**config.mk**
```make
export PLATFORM = ihp-sg13g2
export DESIGN_NAME = fixed_point_sign_apply
export DESIGN_NICKNAME = d
export VERILOG_FILES = /design/src/rtl/fixed_point_sign_apply_pkg.sv /design/src/rtl/fixed_point_pipe_slice.sv /design/src/rtl/fixed_point_sign_apply.sv
export SDC_FILE = /design/constraint.sdc
export NUM_CORES = 1
export LEC_CHECK = 0
export BUFFER_PORTS_ARGS = -buffer_cell sg13g2_buf_4
export CAP_MARGIN = 25
export CELL_PAD_IN_SITES_DETAIL_PLACEMENT = 1
export CELL_PAD_IN_SITES_GLOBAL_PLACEMENT = 1
export CORE_MARGIN = 20
export CORE_UTILIZATION = 45
export CTS_CLUSTER_DIAMETER = 50
export CTS_CLUSTER_SIZE = 4
export DETAILED_ROUTE_END_ITERATION = 16
export PLACE_DENSITY = 0.85
export SLEW_MARGIN = 5
export SYNTH_ARGS = -nofsm -noshare
export SYNTH_HDL_FRONTEND = slang
export SYNTH_HIERARCHICAL = 1
export SYNTH_SLANG_ARGS = --single-unit
```
**constraint.sdc**
```tcl
create_clock -name CLK -period 0.9 [get_ports CLK]
set_input_delay 0.135 -clock CLK [delete_from_list [all_inputs] [get_ports CLK]]
set_output_delay 0.135 -clock CLK [all_outputs]
set_load 0.02 [all_outputs]
```
**src/rtl/fixed_point_sign_apply_pkg.sv**
```systemverilog
// Shared fixed-point helpers for the signed/magnitude conversion units.
// Holds the saturation limits as constant functions of the data width and the
// range classification used when re-applying a sign to a magnitude, so that
// this block and the absolute-value unit agree on which magnitudes fit.
package fixed_point_sign_apply_pkg;

  // Widest data path the helpers support; callers zero-extend into this.
  localparam int unsigned MaxWidth = 64;

  typedef logic [MaxWidth-1:0] wide_t;

  // Largest positive value, 2^(width-1)-1.
  function automatic wide_t fxp_maxp(input int unsigned width);
    return (wide_t'(1) << (width - 1)) - wide_t'(1);
  endfunction

  // Magnitude of the most negative value, 2^(width-1); as a width-bit
  // pattern this is also the two's-complement MIN (1000...0).
  function automatic wide_t fxp_min(input int unsigned width);
    return wide_t'(1) << (width - 1);
  endfunction

  // 1 when the magnitude cannot be represented with the requested sign.
  // Negative results reach one step further than positive ones.
  function automatic logic fxp_out_of_range(input wide_t mag, input logic neg,
                                            input int unsigned width);
    if (neg) begin
      return mag > fxp_min(width);
    end
    return mag > fxp_maxp(width);
  endfunction

endpackage

```
**src/rtl/fixed_point_pipe_slice.sv**
```systemverilog
// One pipeline register slice with valid/ready flow control.
// The slice loads when it is empty or when its current content leaves in the
// same cycle, so a full pipeline of slices sustains one beat per cycle.
// Ports:
//   CLK, RSTN    clock, asynchronous active-low reset
//   in_valid     upstream offers in_data
//   in_data      payload to capture
//   in_ready     slice can capture this cycle (combinational from out_ready)
//   out_valid    slice holds a beat
//   out_data     held payload, stable while out_valid && !out_ready
//   out_ready    downstream takes the held beat this cycle
module fixed_point_pipe_slice #(
  parameter int unsigned PayloadWidth = 10
) (
  input  logic                    CLK,
  input  logic                    RSTN,
  input  logic                    in_valid,
  input  logic [PayloadWidth-1:0] in_data,
  output logic                    in_ready,
  output logic                    out_valid,
  output logic [PayloadWidth-1:0] out_data,
  input  logic                    out_ready
);

  logic                    valid_q, valid_d;
  logic [PayloadWidth-1:0] data_q, data_d;
  logic                    moves;
  logic                    loads;

  always_comb begin
    moves    = valid_q & out_ready;
    in_ready = ~valid_q | moves;
    loads    = in_valid & in_ready;
    valid_d  = loads | (valid_q & ~moves);
    data_d   = loads ? in_data : data_q;
  end

  always_ff @(posedge CLK or negedge RSTN) begin
    if (!RSTN) begin
      valid_q <= 1'b0;
      data_q  <= '0;
    end else begin
      valid_q <= valid_d;
      data_q  <= data_d;
    end
  end

  assign out_valid = valid_q;
  assign out_data  = data_q;

endmodule

```
**src/rtl/fixed_point_sign_apply.sv**
```systemverilog
// Re-applies a saved sign to an unsigned magnitude, producing a saturated
// two's-complement value. Two-stage valid/ready pipeline:
//   S1 classifies the range and registers the (conditionally inverted) operand,
//   S2 completes the negation with +1 or substitutes the saturation limit.
// Ports:
//   CLK, RSTN   clock, asynchronous active-low reset
//   VALUE_IN    unsigned magnitude
//   SIGN_IN     1 requests a negative result
//   VALID_IN    input beat valid
//   READY_OUT   input beat accepted this cycle (combinational from READY_IN)
//   VALUE_OUT   signed result (registered)
//   VALID_OUT   output beat valid (registered)
//   READY_IN    downstream accepts the output beat
//   OVERFLOW    current output beat was saturated (registered)
module fixed_point_sign_apply
  import fixed_point_sign_apply_pkg::*;
#(
  parameter int unsigned WIDTH = 8
) (
  input  logic             CLK,
  input  logic             RSTN,
  input  logic [WIDTH-1:0] VALUE_IN,
  input  logic             SIGN_IN,
  input  logic             VALID_IN,
  output logic             READY_OUT,
  output logic [WIDTH-1:0] VALUE_OUT,
  output logic             VALID_OUT,
  input  logic             READY_IN,
  output logic             OVERFLOW
);

  localparam int unsigned      PayloadWidth = WIDTH + 2;
  localparam logic [WIDTH-1:0] MaxP         = WIDTH'(fxp_maxp(WIDTH));
  localparam logic [WIDTH-1:0] MinV         = WIDTH'(fxp_min(WIDTH));

  // Payload layout for both slices: {sign, ovf, value}.
  logic [PayloadWidth-1:0] s1_in_data, s1_data;
  logic [PayloadWidth-1:0] s2_in_data, s2_data;
  logic                    s1_valid, s2_valid;
  logic                    s2_in_ready;

  logic                    s1_in_ovf;
  logic [WIDTH-1:0]        s1_in_operand;
  logic                    s1_sign, s1_ovf;
  logic [WIDTH-1:0]        s1_operand;
  logic [WIDTH-1:0]        s2_in_value;
  logic                    unused_s2_sign;

  // Stage 1: classify and pre-invert so S2 only needs an incrementer.
  always_comb begin
    s1_in_ovf     = fxp_out_of_range(wide_t'(VALUE_IN), SIGN_IN, WIDTH);
    s1_in_operand = SIGN_IN ? ~VALUE_IN : VALUE_IN;
    s1_in_data    = {SIGN_IN, s1_in_ovf, s1_in_operand};
  end

  fixed_point_pipe_slice #(
    .PayloadWidth(PayloadWidth)
  ) u_s1 (
    .CLK      (CLK),
    .RSTN     (RSTN),
    .in_valid (VALID_IN),
    .in_data  (s1_in_data),
    .in_ready (READY_OUT),
    .out_valid(s1_valid),
    .out_data (s1_data),
    .out_ready(s2_in_ready)
  );

  // Stage 2: finish negation or saturate. The increment's carry out is
  // dropped on purpose: -0 wraps to 0 and -2^(W-1) lands exactly on MIN.
  always_comb begin
    s1_sign    = s1_data[WIDTH+1];
    s1_ovf     = s1_data[WIDTH];
    s1_operand = s1_data[WIDTH-1:0];
    if (s1_ovf) begin
      s2_in_value = s1_sign ? MinV : MaxP;
    end else if (s1_sign) begin
      s2_in_value = s1_operand + WIDTH'(1);
    end else begin
      s2_in_value = s1_operand;
    end
    s2_in_data = {s1_sign, s1_ovf, s2_in_value};
  end

  fixed_point_pipe_slice #(
    .PayloadWidth(PayloadWidth)
  ) u_s2 (
    .CLK      (CLK),
    .RSTN     (RSTN),
    .in_valid (s1_valid),
    .in_data  (s2_in_data),
    .in_ready (s2_in_ready),
    .out_valid(s2_valid),
    .out_data (s2_data),
    .out_ready(READY_IN)
  );

  assign VALID_OUT      = s2_valid;
  assign OVERFLOW       = s2_data[WIDTH];
  assign VALUE_OUT      = s2_data[WIDTH-1:0];
  // Sign travels with the beat for symmetry with S1 but is not needed here.
  assign unused_s2_sign = s2_data[WIDTH+1];

endmodule

```
==> results.py, run 1 <==
metrics = {
    "outcome": {
        "status": "complete, but fails checks",
        "violations": "setup timing",
    },
    "min_path": {
        "hold_depth": 2,
        "min-delay-start": "VALID_IN",
        "hp-class": "in2reg",
        "whs_endpoint": "u_s1/out_valid",
    },
    "global_route": {
        "metal4_usage_pct": 0,
        "overflow": 0,
        "antenna_found_initial": 0,
        "grt_max_degree": 9,
        "track_usage_pct": 4.71,
        "use_metal3_pct": 6.39,
        "grt_util_metal2_pct": 13.4,
        "grt_pass1_vias": 944,
        "busiest_layer": "Metal2",
        "grt_pass1_wl_mm": 6.06,
    },
    "drt": {
        "ant_nets": 0,
        "remaining_drc_errors": 0,
        "routed-via-count": 981,
        "routed_via_density": 6.13,
        "wire_per_inst_um": 26.8,
        "routed_wl_mm": 4.28,
        "initialDrtViolationCount": 40,
        "dr.pass1.iters": 4,
    },
    "sta": {
        "setup_viol": 2,
        "clock-skew-final_ns": 0.00564,
        "finalHoldViolations": 0,
        "hold_ws_ns": 0.102,
        "maxSlewHeadroom_pct": 91.7,
        "finalCriticalPeriod_ns": 0.946,
        "fmax_mhz": 1060,
        "rsz0062_at_grt": "true",
        "slew_violations": 0,
        "layout_setup_ws_ns": -0.0461,
        "fin_crit_sh_pct": 105,
        "tightest_slew_ns": 0.209,
        "fanout_violations": 0,
    },
    "setup_path": {
        "r2r_start": "u_s1/out_data[2]",
        "endpoint_kind": "flip-flop",
        "crit_slowest_cell": "dfrbpq_2",
        "crit_start": "u_s1/out_data[2]",
        "crit_buf_inv": 1,
        "path_cells": "buf_2 -> nand3_1 -> a21o_1 -> a22oi_1 -> mux2_1",
        "crit_family": "compound AO/OA/AOI/OAI gates",
        "ff2ff_path_depth": 5,
        "cpPeakStageDelay_ns": 0.22,
        "arrival_ns": 1.03,
        "critPathLaunchType": "flip-flop",
        "required_ns": 0.98,
        "critPathKind": "reg2reg",
        "rrSetupSlack_ns": -0.05,
        "r2r_end": "u_s2/out_data[3]",
        "critPathMaxFanout": 5,
        "path_depth": 5,
    },
    "finish": {
        "multiInputGateArea_um2": 974,
        "final_nets": 172,
        "drive_above_1_share_pct": 31.9,
        "final_cell_mix": "buf_4, mux2_1, buf_1",
        "layout_commonest_cell": "buf_4",
        "n_antenna_cell": 0,
        "fin_area_um2": 2720,
        "nFillCells": 274,
        "area.sequential_um2": 1040,
        "syn_to_final_growth_pct": 29.0,
    },
    "cts": {
        "cts_buffer_depth": 2,
        "cts_hold_buffers": 0,
        "h-tree-depth": 2,
        "clk_pin_slew_worst_paths_ns": 0.06,
        "insertion_delay_ns": 0.20,
        "cts_tree": "built",
        "cts_root_buffer": "buf_2",
        "cts_sinks": 21,
        "numCtsBuffers": 5,
    },
    "floorplan": {
        "io_pins": 24,
        "die_w_um": 108,
        "die-height_um": 108,
        "rows": 17,
        "start_util_pct": 48.1,
        "die-area_um2": 11800,
        "tap_cells": 0,
        "coreArea_um2": 4380,
    },
    "placement": {
        "pre_cts_ws_ns": -0.0833,
        "place_area_um2": 2540,
        "port_buffers": 23,
        "post-dp-hpwl_mm": 3.18,
        "gp_congestion": 0.520,
    },
    "pwr": {
        "powerDensity_nw_per_um2": 1040,
        "power_mw": 2.84,
        "leakage_nw": 108,
        "peakVddDrop_mv": 5.83,
    },
    "synth": {
        "synthCells": 108,
        "yosys_warnings": 5,
        "avgSynthCellArea_um2": 19.5,
        "syn_area_um2": 2110,
        "syn_nets": 121,
    },
    "flow_run": {
        "maxCapViolCount": 0,
    },
}
## how the worst max path moves through the flow
stage               slack, ns          endpoint
floorplan                0.01  u_s1/out_data[0]
global placement       0.0004  u_s2/out_data[7]
detailed placement      -0.08  u_s2/out_data[3]
CTS                     0.005  u_s2/out_data[3]
global route            -0.07  u_s2/out_data[3]
finish                  -0.05  u_s2/out_data[3]
## power breakdown
group	switching (mW)	internal, mW
clock network	0.195	0.121
registers	0.126	1.56
logic	0.359	0.478
## registers in the layout (all words and copies together), names as in the netlist
register and count:
u_s2/out_valid 1, u_s1/out_data 10, u_s2/out_data 9, u_s1/out_valid 1
## per-stage QoR
step,utilization (%),instances,TNS (ns)
2_1_floorplan,-,108,0
3_5_place_dp,58.0,145,-0.0925
6_report,62.1,160,-0.0480
5_1_grt,62.1,160,-0.204
3_3_place_gp,58.0,145,0
4_1_cts,59.9,154,0
## final cells by class
| class | count | share of cell area (%) |
|---|---|---|
| clock buffer | 5 | 1.67 |
| multi-input combinational | 75 | 35.8 |
| clock inverter | 3 | 0.601 |
| timing repair buffer | 49 | 22.1 |
| sequential | 21 | 38.4 |
| inverter | 7 | 1.40 |
## layer usage
metal   routed length, um  vias up
Metal2               2510      456
Metal1                  -      500
Metal3               1680       25
Metal4                 99        0
Metal5                  0        -
## repair_timing
action / 4_1_cts / 5_1_grt
endpoints found under the setup margin: 3 / 6
pin swaps: 3 / 7
setup buffers: 1 / 6
gates resized for setup: 8 / 9
(Power assumes the default switching activity.)
==> run 2, diff against run 1 <==
--- a/config.mk
+++ b/config.mk
@@ -9,7 +9,7 @@
 export CAP_MARGIN = 25
 export CELL_PAD_IN_SITES_DETAIL_PLACEMENT = 1
 export CELL_PAD_IN_SITES_GLOBAL_PLACEMENT = 1
-export CORE_MARGIN = 20
+export CORE_MARGIN = 30
 export CORE_UTILIZATION = 45
 export CTS_CLUSTER_DIAMETER = 50
 export CTS_CLUSTER_SIZE = 4
==> run 2 against run 1 <==
Compared with the run above:
- the run still ends with setup timing unresolved
- wire length up 2.2%
- largest power group unchanged
- clock power grew 2%
- critical path type unchanged
- critical path depth unchanged
- largest cell class unchanged
==> results.py, run 2 (synthesized netlist as in run 1, its figures left out) <==
metrics = {
    "sta": {
        "fmax_mhz": 1080,
        "tightest_slew_ns": 0.160,
        "layout_setup_ws_ns": -0.0276,
        "slew_violations": 0,
        "maxSlewHeadroom_pct": 93.6,
        "rsz0062_at_grt": "true",
        "fin_crit_sh_pct": 103,
        "setup_viol": 1,
        "fanout_violations": 0,
        "finalCriticalPeriod_ns": 0.928,
        "clock-skew-final_ns": 0.0133,
        "fin_tns_setup_ns": -0.0276,
        "finalHoldViolations": 0,
    },
    "cts": {
        "cts_root_buffer": "buf_2",
        "cts_buffer_depth": 2,
        "cts_tree": "built",
        "numCtsBuffers": 5,
        "h-tree-depth": 2,
        "insertion_delay_ns": 0.20,
        "cts_hold_buffers": 0,
        "clk_pin_slew_worst_paths_ns": 0.07,
        "cts_sinks": 21,
    },
    "drt": {
        "routed_via_density": 6.17,
        "dr.pass1.iters": 4,
        "routed-via-count": 944,
        "remaining_drc_errors": 0,
        "metal2Wirelength_mm": 2.41,
        "ant_nets": 0,
        "wire_per_inst_um": 28.6,
        "dr_wl_metal3_mm": 1.79,
        "routed_wl_mm": 4.38,
        "routed-wl-metal4_um": 176,
        "initialDrtViolationCount": 81,
    },
    "placement": {
        "port_buffers": 23,
        "place_inst": 141,
        "gp_congestion": 0.515,
        "post-dp-hpwl_mm": 3.54,
    },
    "global_route": {
        "grt_pass1_vias": 976,
        "overflow": 0,
        "antenna_found_initial": 0,
        "grt_pass1_wl_mm": 6.54,
        "track_usage_pct": 3.69,
        "grt_max_degree": 9,
    },
    "floorplan": {
        "tap_cells": 0,
        "die-area_um2": 16500,
        "io_pins": 24,
        "die-height_um": 128,
        "coreArea_um2": 4640,
        "die_w_um": 128,
        "rows": 18,
        "start_util_pct": 45.4,
    },
    "min_path": {
        "hp-class": "in2reg",
        "hold_depth": 2,
        "whs_endpoint": "u_s1/out_valid",
        "min-delay-start": "VALID_IN",
    },
    "setup_path": {
        "r2r_start": "u_s1/out_data[9]",
        "ff2ff_path_depth": 5,
        "cpPeakStageDelay_ns": 0.22,
        "required_ns": 1.00,
        "crit_family": "simple AND/OR/NAND/NOR gates",
        "path_cells": "buf_1 -> nand4_1 -> or4_1 -> nand3b_1 -> mux2_1",
        "crit_buf_inv": 1,
        "rrSetupSlack_ns": -0.03,
        "arrival_ns": 1.02,
        "critPathKind": "reg2reg",
        "crit_slowest_cell": "dfrbpq_2",
        "critPathLaunchType": "flip-flop",
        "critPathMaxFanout": 6,
        "r2r_end": "u_s2/out_data[7]",
        "endpoint_kind": "flip-flop",
    },
    "finish": {
        "syn_to_final_growth_pct": 24.9,
        "n_antenna_cell": 0,
        "largest_reg_flops": 10,
        "utilization_pct": 56.7,
        "layout_commonest_cell": "buf_4",
        "stdcell_count": 153,
        "final_cell_mix": "buf_4, mux2_1, dfrbpq_1",
        "final_nets": 165,
        "drive_above_1_share_pct": 32.0,
    },
    "pwr": {
        "power_mw": 2.78,
        "powerDensity_nw_per_um2": 1060,
        "leakage_nw": 128,
        "peakVddDrop_mv": 4.45,
    },
    "outcome": {
        "status": "complete, but fails checks",
        "violations": "setup timing",
    },
    "flow_run": {
        "maxCapViolCount": 0,
    },
}
-- run 2: area by class of cell --
type | instances | area, um^2
fillers | 308 | 2010
flip-flops and latches | 21 | 1040
multi-input cells | 75 | 971
repair buffers | 42 | 519
clock buffers | 5 | 45.4
inverters | 7 | 38.1
clock inverters | 3 | 16.3
-- run 2: worst max path at each step --
stage,from,end,slack (ns),cells past startpoint
finish,u_s1/out_data[9],u_s2/out_data[7],-0.03,5
global route,u_s1/out_data[9],u_s2/out_data[7],-0.07,5
CTS,u_s1/out_data[1],u_s2/out_data[4],0.003,4
detailed placement,u_s1/out_data[9],u_s2/out_data[1],-0.005,5
global placement,u_s1/out_data[2],u_s2/out_data[7],0.02,4
floorplan,u_s2/out_valid,u_s1/out_data[0],0.01,5
-- run 2: layer usage --
metal	GRT usage, %	share of wire (%)
Metal2	9.52	55
Metal3	5.67	41
Metal4	0	4.0
Metal5	0	0
-- run 2: where the power goes --
part / switching (mW) / internal, mW / total, mW
registers: 0.128 / 1.56 / 1.69
clock network: 0.200 / 0.121 / 0.321
logic: 0.338 / 0.435 / 0.773
total: 0.666 / 2.11 / 2.78
-- run 2: stage by stage --
| stage | setup WS, ns | hold slack [ns] | instance area [um^2] |
|---|---|---|---|
| 2_1_floorplan | 0.0137 | 0.232 | 2110 |
| 3_3_place_gp | 0.0248 | 0.302 | 2510 |
| 3_5_place_dp | -0.00547 | 0.306 | 2510 |
| 4_1_cts | 0.00303 | 0.0905 | 2590 |
| 5_1_grt | -0.0652 | 0.0783 | 2630 |
| 6_report | -0.0276 | 0.0967 | 2630 |
-- run 2: what timing repair did --
item / in CTS / in global routing
gates resized for setup: 3 / 8
setup buffers: 1 / 3
endpoints found under the setup margin: 5 / 7
pin swaps: 2 / 11
-- run 2: worst register-to-register path: stages (launching register included) --
cell and delay (ns):
dfrbpq_2 0.22, buf_1 0.08, nand4_1 0.16, or4_1 0.22, nand3b_1 0.05, mux2_1 0.09
